<file path="src/rtl/mram_controller.sv">
// Synchronous initiator for a 16-bit asynchronous MRAM part.
// A single-cycle req/ack host handshake is turned into sequenced E_n / G_n / W_n
// strobes with programmable setup, write-pulse, hold and read-access cycle counts.
//
// Ports:
//   SIM_CLK, SIM_RST             clock, asynchronous active-high reset
//   req, we, addr, wdata, be     host request (sampled only while idle)
//   busy, ack, rdata             host status / completion / read data
//   mem_a, mem_e_n, mem_g_n,     MRAM address and active-low strobes
//   mem_w_n, mem_lb_n, mem_ub_n
//   mem_dq_out, mem_dq_oe        write data and board-level DQ drive enable
//   mem_dq_in                    DQ as seen on the board
module mram_controller #(
  parameter int unsigned T_SU = 2,
  parameter int unsigned T_WP = 3,
  parameter int unsigned T_HD = 1,
  parameter int unsigned T_RD = 3
) (
  input  logic        SIM_CLK,
  input  logic        SIM_RST,
  input  logic        req,
  input  logic        we,
  input  logic [15:0] addr,
  input  logic [15:0] wdata,
  input  logic [1:0]  be,
  output logic        busy,
  output logic        ack,
  output logic [15:0] rdata,
  output logic [15:0] mem_a,
  output logic        mem_e_n,
  output logic        mem_g_n,
  output logic        mem_w_n,
  output logic        mem_lb_n,
  output logic        mem_ub_n,
  output logic [15:0] mem_dq_out,
  output logic        mem_dq_oe,
  input  logic [15:0] mem_dq_in
);

  if (T_SU < 1 || T_SU > 15) begin : g_bad_su
    $error("T_SU out of range 1..15");
  end
  if (T_WP < 1 || T_WP > 15) begin : g_bad_wp
    $error("T_WP out of range 1..15");
  end
  if (T_HD < 1 || T_HD > 15) begin : g_bad_hd
    $error("T_HD out of range 1..15");
  end
  if (T_RD < 1 || T_RD > 15) begin : g_bad_rd
    $error("T_RD out of range 1..15");
  end

  localparam logic [3:0] SuLoad = 4'(T_SU - 1);
  localparam logic [3:0] WpLoad = 4'(T_WP - 1);
  localparam logic [3:0] HdLoad = 4'(T_HD - 1);
  localparam logic [3:0] RdLoad = 4'(T_RD - 1);

  typedef enum logic [2:0] {
    StIdle, StWsu, StWp, StWhd, StRsu, StRd, StDone
  } state_e;

  state_e      state_q, state_d;
  logic [3:0]  cnt_q, cnt_d;
  logic [15:0] addr_q, addr_d;
  logic [15:0] wdata_q, wdata_d;
  logic [1:0]  be_q, be_d;
  logic [15:0] rdata_q, rdata_d;

  always_ff @(posedge SIM_CLK or posedge SIM_RST) begin
    if (SIM_RST) begin
      state_q <= StIdle;
      cnt_q   <= '0;
      addr_q  <= '0;
      wdata_q <= '0;
      be_q    <= '0;
      rdata_q <= '0;
    end else begin
      state_q <= state_d;
      cnt_q   <= cnt_d;
      addr_q  <= addr_d;
      wdata_q <= wdata_d;
      be_q    <= be_d;
      rdata_q <= rdata_d;
    end
  end

  // Next state: every timed state is loaded with (count-1) on entry and exits at zero.
  always_comb begin
    state_d = state_q;
    cnt_d   = cnt_q;
    addr_d  = addr_q;
    wdata_d = wdata_q;
    be_d    = be_q;
    rdata_d = rdata_q;
    case (state_q)
      StIdle: begin
        if (req) begin
          addr_d  = addr;
          wdata_d = wdata;
          be_d    = be;
          cnt_d   = SuLoad;
          state_d = we ? StWsu : StRsu;
        end
      end
      StWsu: begin
        if (cnt_q == 4'd0) begin
          state_d = StWp;
          cnt_d   = WpLoad;
        end else begin
          cnt_d = cnt_q - 4'd1;
        end
      end
      StWp: begin
        if (cnt_q == 4'd0) begin
          state_d = StWhd;
          cnt_d   = HdLoad;
        end else begin
          cnt_d = cnt_q - 4'd1;
        end
      end
      StWhd: begin
        if (cnt_q == 4'd0) begin
          state_d = StDone;
        end else begin
          cnt_d = cnt_q - 4'd1;
        end
      end
      StRsu: begin
        if (cnt_q == 4'd0) begin
          state_d = StRd;
          cnt_d   = RdLoad;
        end else begin
          cnt_d = cnt_q - 4'd1;
        end
      end
      StRd: begin
        if (cnt_q == 4'd0) begin
          // Deselected lanes keep their previous contents.
          if (be_q[0]) rdata_d[7:0]  = mem_dq_in[7:0];
          if (be_q[1]) rdata_d[15:8] = mem_dq_in[15:8];
          state_d = StDone;
        end else begin
          cnt_d = cnt_q - 4'd1;
        end
      end
      StDone:  state_d = StIdle;
      default: state_d = StIdle;
    endcase
  end

  // Strobes decode from state only; IDLE and DONE are the bus turnaround cycles.
  always_comb begin
    mem_e_n   = 1'b1;
    mem_g_n   = 1'b1;
    mem_w_n   = 1'b1;
    mem_lb_n  = 1'b1;
    mem_ub_n  = 1'b1;
    mem_dq_oe = 1'b0;
    case (state_q)
      StWsu, StWhd: begin
        mem_e_n   = 1'b0;
        mem_dq_oe = 1'b1;
        mem_lb_n  = ~be_q[0];
        mem_ub_n  = ~be_q[1];
      end
      StWp: begin
        mem_e_n   = 1'b0;
        mem_w_n   = 1'b0;
        mem_dq_oe = 1'b1;
        mem_lb_n  = ~be_q[0];
        mem_ub_n  = ~be_q[1];
      end
      StRsu: begin
        mem_e_n  = 1'b0;
        mem_lb_n = ~be_q[0];
        mem_ub_n = ~be_q[1];
      end
      StRd: begin
        mem_e_n  = 1'b0;
        mem_g_n  = 1'b0;
        mem_lb_n = ~be_q[0];
        mem_ub_n = ~be_q[1];
      end
      default: ;
    endcase
  end

  assign mem_a      = addr_q;
  assign mem_dq_out = wdata_q;
  assign busy       = (state_q != StIdle);
  assign ack        = (state_q == StDone);
  assign rdata      = rdata_q;

  a_no_g_and_w: assert property (@(posedge SIM_CLK) disable iff (SIM_RST)
    !(!mem_g_n && !mem_w_n));
  a_no_oe_while_g: assert property (@(posedge SIM_CLK) disable iff (SIM_RST)
    !(mem_dq_oe && !mem_g_n));
  a_w_needs_e: assert property (@(posedge SIM_CLK) disable iff (SIM_RST)
    !mem_w_n |-> !mem_e_n);
  a_stable_in_wp: assert property (@(posedge SIM_CLK) disable iff (SIM_RST)
    !mem_w_n |=> (mem_w_n || ($stable(mem_a) && $stable(mem_dq_out))));

endmodule

</file>
<file path="config.mk">
export PLATFORM = ihp-sg13g2
export DESIGN_NAME = mram_controller
export DESIGN_NICKNAME = d
export VERILOG_FILES = /design/src/rtl/mram_controller.sv
export SDC_FILE = /design/constraint.sdc
export NUM_CORES = 1
export LEC_CHECK = 0
export BUFFER_PORTS_ARGS = -buffer_cell sg13g2_buf_4
export CORE_MARGIN = 35
export CORE_UTILIZATION = 44
export DETAILED_ROUTE_END_ITERATION = 6
export PLACE_DENSITY = 0.79
export SYNTH_ARGS = -nofsm -noshare
export SYNTH_HDL_FRONTEND = slang
export SYNTH_SLANG_ARGS = --single-unit
</file>
<file path="constraint.sdc">
create_clock -name SIM_CLK -period 1.1 [get_ports SIM_CLK]
set_input_delay 0 -clock SIM_CLK [delete_from_list [all_inputs] [get_ports SIM_CLK]]
set_output_delay 0 -clock SIM_CLK [all_outputs]
set_load 0.005 [all_outputs]
</file>
---- Word-level counts from Yosys, hierarchy flattened ----
Index checks and enable logic that the tools add are counted.
storage, ports and cells
  flip-flop bits (word level) ............. 57
  latch bits .............................. 0
  memory bits (writable) .................. 0
  bits in read-only memories .............. 0
  input bits .............................. 54
  word-level logic and storage cells ...... 53
  memories ................................ 0
operators by class
  $add $sub $neg .......................... 1
  multipliers ............................. 0
  div/mod/pow operators ................... 0
  $lt $le $gt $ge ......................... 0
  equality and inequality tests ........... 12
  shift operators ......................... 0
  mux-type cells .......................... 18
  bitwise logic cells ..................... 2
  reduce and logical (&&, ||, !) cells .... 13
operators by type and width
  cell                                               count
  two-way mux 3 bit                                  6
  two-way mux 4 bit                                  4
  case mux 4 bit (4 select lines)                    1
  case mux 3 bit (5 select lines)                    1
  != test 2 bit (second input constant)              5
  == test 3 bit (second input constant)              3
  AND reduction 3 bit                                3
  == test 3 x 2 -> 1 bit (second input constant)     2
  two-way mux 1 bit                                  6
  AND reduction 5 bit                                1
  OR reduction 5 bit                                 1
  zero test 4 bit                                    1
  nonzero test 4 bit                                 1
  OR reduction 2 bit                                 2
  subtractor 4 x 1 -> 4 bit (second input constant)  1
  == test 3 x 1 -> 1 bit (second input constant)     1
  zero test 3 bit                                    1
  nonzero test 3 bit                                 1
  OR reduction 3 bit                                 1
  != test 2 x 1 -> 1 bit (second input constant)     1
  NOT 1 bit                                          2
  AND reduction 2 bit                                1

---- Depth between registers and ports, before layout ----
Gate-level depths: netlist (run 1).
  word-level depth ........................ 4
  gate-level depth with buffers ........... 6
  gate-level depth less buffers ........... 5

---- Worst setup path before layout (run 1) ----
OpenSTA, ideal clock, no wires.
  path kind ............................... register -> register
  start point ............................. register cnt_q[0]
  end point ............................... register rdata_q[10], in the netlist rdata[10]
  setup time .............................. 122 ps
  arrival ................................. 947 ps
  slack ................................... 31 ps
  cell stages (with the launch flop) ...... 6
  path buffers ............................ 1
  period minus slack after synthesis ...... 1,069 ps
  cell sequence ........................... dfrbpq_1 nor4_2 and2_2 and3_1 buf_8 mux2_1
between the ends
  word-level cells in the longest chain between the ends .. 2
RTL lines
  what                           line  text
  start, declared                63    logic [3:0] cnt_q, cnt_d;
  start signal, assigned         79    cnt_q <= cnt_d;
  zero test 4 bit                137   if (cnt_q == 4'd0) begin
  AND reduction 3 bit (no line)  -
  end signal, assigned           83    rdata_q <= rdata_d;
  end, declared                  67    logic [15:0] rdata_q, rdata_d;
Every way passes these cells.
A chain may end at the register's enable or synchronous reset.

---- Worst setup path after layout (run 1) ----
  start point ............................. register cnt_q[3]
  end point ............................... register rdata_q[15], in the netlist rdata[15]
Same word-level chain as after synthesis.

==> results of run 1 <==
[logic make-up after synthesis]
| logic type | after synthesis | share of synthesized area |
|---|---|---|
| and+or+nand+nor | 39 | 0.0825 |
| DFF | 57 | 0.641 |
| AOI/OAI and AO/OA | 13 | 0.0287 |
| muxes | 51 | 0.212 |
| buffers and inverters | 15 | 0.0354 |
[synthesized netlist by cell type (3+ instances only)]
cell / number / area (sq um)
nor3_1: 5 / 45.4
nor2_1: 6 / 43.5
nand2_1: 12 / 87.1
inv_1: 6 / 32.7
dfrbpq_1: 57 / 2790
and3_1: 3 / 38.1
o21ai_1: 4 / 36.3
nand3_1: 3 / 27.2
buf_4: 5 / 72.6
a21oi_1: 7 / 63.5
mux2_1: 51 / 925
[routing by layer]
| layer | vias up | global-route usage |
|---|---|---|
| Metal3 | 47 | 0.0882 |
| Metal1 | 1057 | - |
| Metal5 | - | 0 |
| Metal4 | 4 | 0.00230 |
| Metal2 | 995 | 0.178 |
[worst paths after layout]
| kind | end | slack [ns] | depth (start not counted) |
|---|---|---|---|
| max | rdata[15]$_DFFE_PP0P_ | 0.04 | 4 |
| min | mem_a[13]$_DFFE_PP0P_ | 0.25 | 3 |
| max reg2reg | rdata[15]$_DFFE_PP0P_ | 0.04 | 4 |
| min reg2reg | mem_a[13]$_DFFE_PP0P_ | 0.32 | 1 |
| max in group asynchronous | mem_a[14]$_DFFE_PP0P_ | 0.39 | 5 |
| min in group asynchronous | mem_dq_out[13]$_DFFE_PP0P_ | 0.34 | 3 |
[placed cells by master (no fill, tap or decap), drive strengths merged]
cell	synthesis	layout
and3	3	3
nor3	5	5
o21ai	4	4
nand3	3	3
nor2	6	6
mux2	51	51
nand3b	1	1
a21oi	7	7
nor4	3	3
or3	1	1
dlygate4sd3	0	53
nand2	12	12
nor2b	1	1
and2	2	2
buf	9	151
or2	2	2
a21o	2	2
inv	6	13
dfrbpq	57	57
[critical path, stage by stage, from the launching register on]
cell and delay, ns:
dfrbpq_1 0.20, nor4_2 0.16, and2_2 0.14, and3_2 0.23, mux2_1 0.20
[what timing repair did]
action | in CTS | in global routing
hold endpoints to repair | 55 | 0
resized for setup | 3 | 8
hold buffers | 53 | 0
endpoints found under the setup margin | 4 | 9
pin swaps | 0 | 0
setup buffers | 0 | 0
[state kept, by name, summed over array words and instances (netlist names)]
signal      flops
be_q            2
cnt_q           4
mem_a          16
mem_dq_out     16
rdata          16
state_q         3
[area by class of cell]
cell class / count / area (sq um) / share of cell area
flip-flops and latches: 57 / 2800 / 0.380
repair buffers: 187 / 2670 / 0.364
multi-input cells: 103 / 1420 / 0.193
clock buffers: 17 / 392 / 0.0533
clock inverters: 7 / 38.1 / 0.00518
inverters: 6 / 34.5 / 0.00469
[power breakdown]
part | switching (mW) | total (mW) | internal (mW)
combinational | 1.16 | 3.13 | 1.97
sequential | 0.465 | 4.66 | 4.20
clock | 0.645 | 1.76 | 1.11
==> summary.md, run 1 <==
| Metric | Value |
|---|---|
| Hold crit path type | in -> reg |
| Synth warn | 1 |
| Largest net degree at the start of global routing | 17 |
| Leakage | approximately 220 nW |
| DR WL/cell | 37.1 um |
| Max Fclk | 0.942 GHz |
| Post-route ant nets | 0 |
| Post-synthesis sequential area ratio | 0.641 |
| Hold_sp | addr[13] |
| Post-placement cell area | roughly 6000 sq um |
| CP Capture Type | flop |
| Final net count | 426 |
| CTS max path bufs | 2 |
| DRC Markers | 0 |
| Synth Cell Area | 4360 sq um |
| Metal4 routed WL | 379 um |
| Post-Place Worst Slack | 0.00269 ns |
| CTS tree | built |
| Crit path max fanout | 8 |
| WP data required | 1.30 ns |
| Pins over their fanout limit | 1 |
| Vias after detailed routing | 2103 |
| Slew Viols, Final | 0 |
| Hpwl dp | 9550 um |
| VDD IR-drop max | 16.0 mV |
| Slew of the pin with the lowest slew margin | 0.247 ns |
| Core Region | 9390 sq um |
| GRT Overall Usage | 0.0645 |
| Minimum clock period | 1.06 ns |
| Die area | 28700 sq um |
| CTS buffer count | 17 |
| Syn nets | 229 |
| Synth Instances | 175 |
| Vias in the first global route | 2206 |
| Fraction of layout cells with a size suffix above 1 | 0.395 |
| FP Rows | 25 |
| Non-Filler Instances | 377 |
| Fin Clk Skew | 0.00391 ns |
| Setup violations, final | 0 |
| MaxCap Viol Count | 0 |
| # diodes | 0 |
| Routed wire length | around 14000 um |
| # clock sinks | 57 |
| Pwr per Cell Area | 1300 nW/um^2 |
| Post-route core utilization | 0.784 |
| Hold Slack | 0.247 ns |
| Io pins | 110 |
| Synth unique cells | 23 |
| 1st-iter DRT viols | 100 |
| #FFs+latches synth | 57 |
| Setup TNS | 0 ns |
| Root Buffer | buf_4 |
| RSZ-0062 raised after global routing | no |
| Power consumption | 9.55 mW |
| Total global routing overflow | 0 |
| Fin worst setup slack | approximately 0.038 ns |
| Vias per inst | 5.58 |
| Routed Metal2 length | between 8000 and 9000 um |
| Area growth syn-to-layout | 68.9% |
| Post-placement cell count | 300 |
| Filler Cells Inserted | 325 |
| Failing checks | max-fanout violations |
| Status | finished, violations left |
| Worst rel slew slack | 0.902 |
| Startpoint types | flop |
| Clock-pin transition on the worst setup and hold timing paths | about 0.030 ns |
| Final instance area | 7360 sq um |
| GP Congestion | 0.550 |
| Tap cells | 0 |
| Worst EP arrival | between 1 and 1.5 ns |
| CP startpoint | cnt_q[3]$_DFFE_PP0P_ |
| Metal3 wire length | 5340 um |
| Initial core utilization | 0.464 |
| Port bufs | ~110 |
| Initial antenna violation count | 0 |
| Die width | 170 um |
| Prevailing post-synth register cell | dfrbpq_1 |
| H-tree depth | 4 |
| Die Y | 170 um |
| Top sig layer | Metal5 |
| Part of the cycle the worst path needs | 0.965 |
| TritonRoute pass-1 iters | 5 |
| Final Hold Vio Count | 0 |
| First-pass GRT wire length | a little under 20000 um |
| Syn Area/Cell | 24.9 sq um |
| Crit path kind | reg -> reg |
| Worst reg2reg startpoint | cnt_q[3]$_DFFE_PP0P_ |
| Clock latency at the later pin of the worst-skew pair | 0.33 ns |
Power figures use the tool's default switching activity.
==> inputs of run 2 (changes only) <==
GPL_TIMING_DRIVEN = 0   (was unset)
==> summary.md, run 2 (synthesis results as in run 1) <==
| Metric | Value |
|---|---|
| Status | finished, violations left |
| Failing checks | max-fanout violations |
| Total global routing overflow | 0 |
| Max Fclk | ~0.91 GHz |
| Clock-pin transition on the worst setup and hold timing paths | 0.03 ns |
| Power Internal | 7.43 mW |
| Worst reg2reg startpoint | cnt_q[1]$_DFFE_PP0P_ |
| Final instance area | 7530 sq um |
| Post-Place Worst Slack | -0.254 ns |
| H-tree depth | 4 |
| Area growth syn-to-layout | 72.9% |
| # clock sinks | 57 |
| Power consumption | 9.66 mW |
| Final net count | approximately 430 |
| Critical path, cell by cell | nor4_2, and2_2, and3_1, buf_8, mux2_1 |
| Crit path kind | reg -> reg |
| Vias per inst | 5.61 |
| Initial core utilization | 0.464 |
| Fraction of layout cells with a size suffix above 1 | 0.418 |
| Crit. path cell count | 5 |
| Die width | 170 um |
| VDD IR-drop max | approximately 10 mV |
| Root Buffer | buf_4 |
| Clock latency at the later pin of the worst-skew pair | 0.33 ns |
| Post-placement cell area | 6060 sq um |
| Setup TNS | 0 ns |
| CP top delay family | simple AND/OR/NAND/NOR gates |
| RSZ-0062 raised after global routing | yes |
| Post-route core utilization | 0.802 |
| Setup violations, final | 0 |
| Vias after detailed routing | 2159 |
| 1st-iter DRT viols | 122 |
| DRC Markers | 0 |
| Post-route ant nets | 0 |
| Largest net degree at the start of global routing | 17 |
| Minimum clock period | between 1 and 1.5 ns |
| DR WL/cell | 35.9 um |
| First-pass GRT wire length | 19100 um |
| CP startpoint | cnt_q[1]$_DFFE_PP0P_ |
| Fin worst setup slack | between 0.001 and 0.0015 ns |
| WP data required | roughly 1.3 ns |
| Slew Viols, Final | 0 |
| Tap cells | 0 |
| Core Region | ~9400 sq um |
| CTS tree | built |
| GP Congestion | 0.551 |
| Worst Path Buf+Inv | 1 |
| Startpoint types | flop |
| Net switching component of the power | 2.24 mW |
| Slew of the pin with the lowest slew margin | 0.237 ns |
| FP Rows | 25 |
| Slowest stage cell on the critical path | dfrbpq_2 |
| Io pins | 110 |
| Commonest non-fill, non-tap cell in the layout | buf_4 |
| CTS buffer count | 17 |
| Vias in the first global route | 2300 |
| Worst rel slew slack | 0.905 |
| # diodes | 0 |
| Initial antenna violation count | 0 |
| Hpwl dp | 9800 um |
| Worst EP arrival | 1.30 ns |
| Final Hold Vio Count | 0 |
| Critical Path Max Stage Delay | ~0.21 ns |
| Post-placement cell count | 300 |
| Hold crit path type | in -> reg |
| Die area | 28700 sq um |
| Combinational group share of total power | 0.340 |
| Routed wire length | 13800 um |
| CTS max path bufs | 2 |
| Switching portion of total power | 0.232 |
| Hold depth | 3 |
| Crit path max fanout | 8 |
| Clock power share | 0.180 |
| CP Capture Type | flop |
| Part of the cycle the worst path needs | 0.999 |
| MaxCap Viol Count | 0 |
| Pwr per Cell Area | 1280 nW/um^2 |
| Hold_sp | addr[6] |
| Leakage | 211 nW |
| Port bufs | 109 |
| Register share of total power | 0.480 |
| TritonRoute pass-1 iters | 4 |
| Most frequent cells in the layout | buf_4, dfrbpq_1, dlygate4sd3_1 |
| Non-Filler Instances | 385 |
| Hold Slack | 0.245 ns |
| R2R depth | 5 |
| Die Y | 170 um |
| GRT Overall Usage | 0.0635 |
| Fin Clk Skew | 0.00207 ns |
| Pins over their fanout limit | 1 |
run 2: cell type report:
class                      instances  area, sq um
clock buffer                      17          392
fill                             312         1860
buffer                             9          132
multi-input combinational        103         1440
clock inverter                     7         38.1
inverter                           6         41.7
timing repair buffer             186         2690
sequential                        57         2800
run 2: worst reg2reg max path, stage by stage (launching register included):
cell	delay (ns)
dfrbpq_2	0.21
nor4_2	0.18
and2_2	0.16
and3_1	0.14
buf_8	0.10
mux2_1	0.18
run 2: final timing paths:
check	endpoint	slack, ns
min reg2reg	cnt_q[3]$_DFFE_PP0P_	0.30
max reg2reg	rdata[12]$_DFFE_PP0P_	0.001
min in group asynchronous	state_q[2]$_DFFE_PP0P_	0.37
min	mem_a[6]$_DFFE_PP0P_	0.24
max in group asynchronous	rdata[12]$_DFFE_PP0P_	0.11
max	rdata[12]$_DFFE_PP0P_	0.001
run 2: per-layer routing:
| metal | wire [um] | track usage | vias to the layer above |
|---|---|---|---|
| Metal5 | 0 | 0 | - |
| Metal4 | 315 | 0 | 0 |
| Metal3 | 5440 | 0.0907 | 52 |
| Metal2 | 8050 | 0.172 | 1037 |
| Metal1 | - | - | 1070 |
run 2: power by group through the flow:
stage	Sequential (mW)	Combinational, mW	Clock [mW]
after CTS	4.59	3.16	1.75
after global routing	4.71	3.55	1.85
after detailed placement	4.59	2.95	0
final	4.64	3.29	1.74
after global placement	4.57	2.84	0
after floorplan	4.51	1.20	0
run 2: timing repair:
| item | CTS | global route |
|---|---|---|
| setup endpoints to repair | 46 | 51 |
| hold buffers | 53 | 0 |
| hold endpoints to repair | 54 | 0 |
| resized for setup | 17 | 16 |
| pin swaps | 2 | 7 |
| setup buffers | 1 | 7 |
==> inputs of run 3 (changes only) <==
PLACE_DENSITY = 0.78   (was 0.79)
==> summary.md, run 3 (synthesis results as in run 1) <==
| Metric | Value |
|---|---|
| Status | finished, violations left |
| Failing checks | max-fanout violations |
| Pwr per Cell Area | 1290 nW/um^2 |
| CTS max path bufs | 2 |
| VDD IR-drop max | 22.3 mV |
| Core Region | 9390 sq um |
| Area growth syn-to-layout | 72.2% |
| Largest net degree at the start of global routing | 17 |
| Io pins | 110 |
| Setup violations, final | 0 |
| Fin Clk Skew | about 0.0047 ns |
| Power consumption | just under 10 mW |
| Fraction of layout cells with a size suffix above 1 | 0.415 |
| # clock sinks | 57 |
| Critical Path Max Stage Delay | 0.19 ns |
| Worst EP arrival | 1.27 ns |
| Crit path max fanout | 8 |
| TritonRoute pass-1 iters | 5 |
| CP top delay family | simple AND/OR/NAND/NOR gates |
| Total global routing overflow | 0 |
| Die width | about 170 um |
| WP data required | 1.31 ns |
| CTS tree | built |
| Part of the cycle the worst path needs | 0.970 |
| Slowest stage cell on the critical path | and3_1 |
| Die area | between 20000 and 30000 sq um |
| Leakage | 213 nW |
| Port bufs | 109 |
| 1st-iter DRT viols | about 140 |
| Hold crit path type | in -> async |
| Initial core utilization | 0.464 |
| Clock-pin transition on the worst setup and hold timing paths | 0.03 ns |
| Commonest non-fill, non-tap cell in the layout | buf_4 |
| Worst reg2reg startpoint | state_q[1]$_DFFE_PP0P_ |
| GRT Overall Usage | 0.0649 |
| Most frequent cells in the layout | buf_4, dfrbpq_1, dlygate4sd3_1 |
| Setup TNS | 0 ns |
| Slew Viols, Final | 0 |
| Worst Path Buf+Inv | 3 |
| Routed wire length | 14100 um |
| Crit path kind | reg -> reg |
| Root Buffer | buf_4 |
| Clock latency at the later pin of the worst-skew pair | 0.33 ns |
| Startpoint types | flop |
| R2R depth | 6 |
| Die Y | 170 um |
| Max Fclk | 0.937 GHz |
| Most common cell on crit path | buf_8 |
| FP Rows | 25 |
| Tap cells | 0 |
| First-pass GRT wire length | 19200 um |
| Filler Cells Inserted | 309 |
| Post-Place Worst Slack | -0.239 ns |
| Pins over their fanout limit | 1 |
| DR WL/cell | 37.0 um |
| GP Congestion | 0.549 |
| Vias in the first global route | approximately 2200 |
| Minimum clock period | 1.07 ns |
| RSZ-0062 raised after global routing | yes |
| Worst rel slew slack | 0.903 |
| R2R setup slack | 0.03 ns |
| # diodes | 0 |
| Initial antenna violation count | 0 |
| Critical path, cell by cell | buf_2, buf_8, nor2_1, and3_1, buf_8, mux2_1 |
| Hpwl dp | 9750 um |
| Vias after detailed routing | 2191 |
| CTS buffer count | 17 |
| DRC Markers | 0 |
| Final net count | 430 |
| Final Hold Vio Count | 0 |
| Vias per inst | 5.75 |
| Slew of the pin with the lowest slew margin | 0.242 ns |
| Reg-to-reg endpoint | rdata[9]$_DFFE_PP0P_ |
| MaxCap Viol Count | 0 |
| H-tree depth | 4 |
| Fin worst setup slack | 0.0330 ns |
| Post-route ant nets | 0 |
| CP Capture Type | flop |
## run 3: cell count changes in the layout (fill, tap and decap cells not counted), moves of 2 or more
cell,delta
buf_2,-2
buf_4,-2
buf_8,+2
dfrbpq_1,-2
dfrbpq_2,+2
nor2_1,+2
nor2_2,-2
## run 3: worst max path at each step
stage | start | to | slack [ns] | cells after the start
6_report | state_q[1]$_DFFE_PP0P_ | rdata[9]$_DFFE_PP0P_ | 0.03 | 6
5_1_grt | cnt_q[2]$_DFFE_PP0P_ | rdata[9]$_DFFE_PP0P_ | -0.04 | 5
4_1_cts | cnt_q[3]$_DFFE_PP0P_ | rdata[8]$_DFFE_PP0P_ | 0.005 | 5
3_5_place_dp | state_q[1]$_DFFE_PP0P_ | mem_a[1]$_DFFE_PP0P_ | -0.24 | 8
3_3_place_gp | cnt_q[0]$_DFFE_PP0P_ | rdata[10]$_DFFE_PP0P_ | -0.10 | 5
2_1_floorplan | cnt_q[0]$_DFFE_PP0P_ | rdata[10]$_DFFE_PP0P_ | 0.03 | 5
## run 3: cell type report
class	instances	area, sq um	area share
timing repair buffer	182	2670	0.356
clock inverter	7	38.1	0.00508
sequential	57	2800	0.373
inverter	6	41.7	0.00556
clock buffer	17	392	0.0522
multi-input combinational	103	1430	0.191
buffer	9	123	0.0164
## run 3: layer usage
layer | track usage | vias to the layer above | wire [um]
Metal1 | - | 1065 | -
Metal4 | 0 | 9 | 536
Metal3 | 0.0890 | 67 | 5460
Metal5 | 0 | - | 79
Metal2 | 0.181 | 1050 | 8010
## run 3: through the flow
step	hold slack, ns	util	area (sq um)	cells
CTS	0.0216	0.791	7430	377
global route	0.0230	0.799	7500	381
detailed placement	0.196	0.644	6050	299
global placement	0.194	0.633	5940	284
floorplan	0.129	-	4360	175
finish	0.0372	0.799	7500	381
## run 3: worst min-delay path: stages
cell and delay, ns:
buf_4 0.06, inv_2 0.03, buf_1 0.14
## run 3: power breakdown
part	internal [mW]	switching, mW	total [mW]
sequential	4.20	0.438	4.64
combinational	2.10	1.19	3.29
clock	1.11	0.637	1.75
total	7.41	2.26	9.67
## run 3: timing repair
item                                   in CTS  in global routing
pin swaps                                   1                  8
endpoints found under the hold margin      53                  0
hold buffers                               52                  0
setup buffers                               2                  4
setup endpoints to repair                  46                 39
gates resized for setup                    22                 10
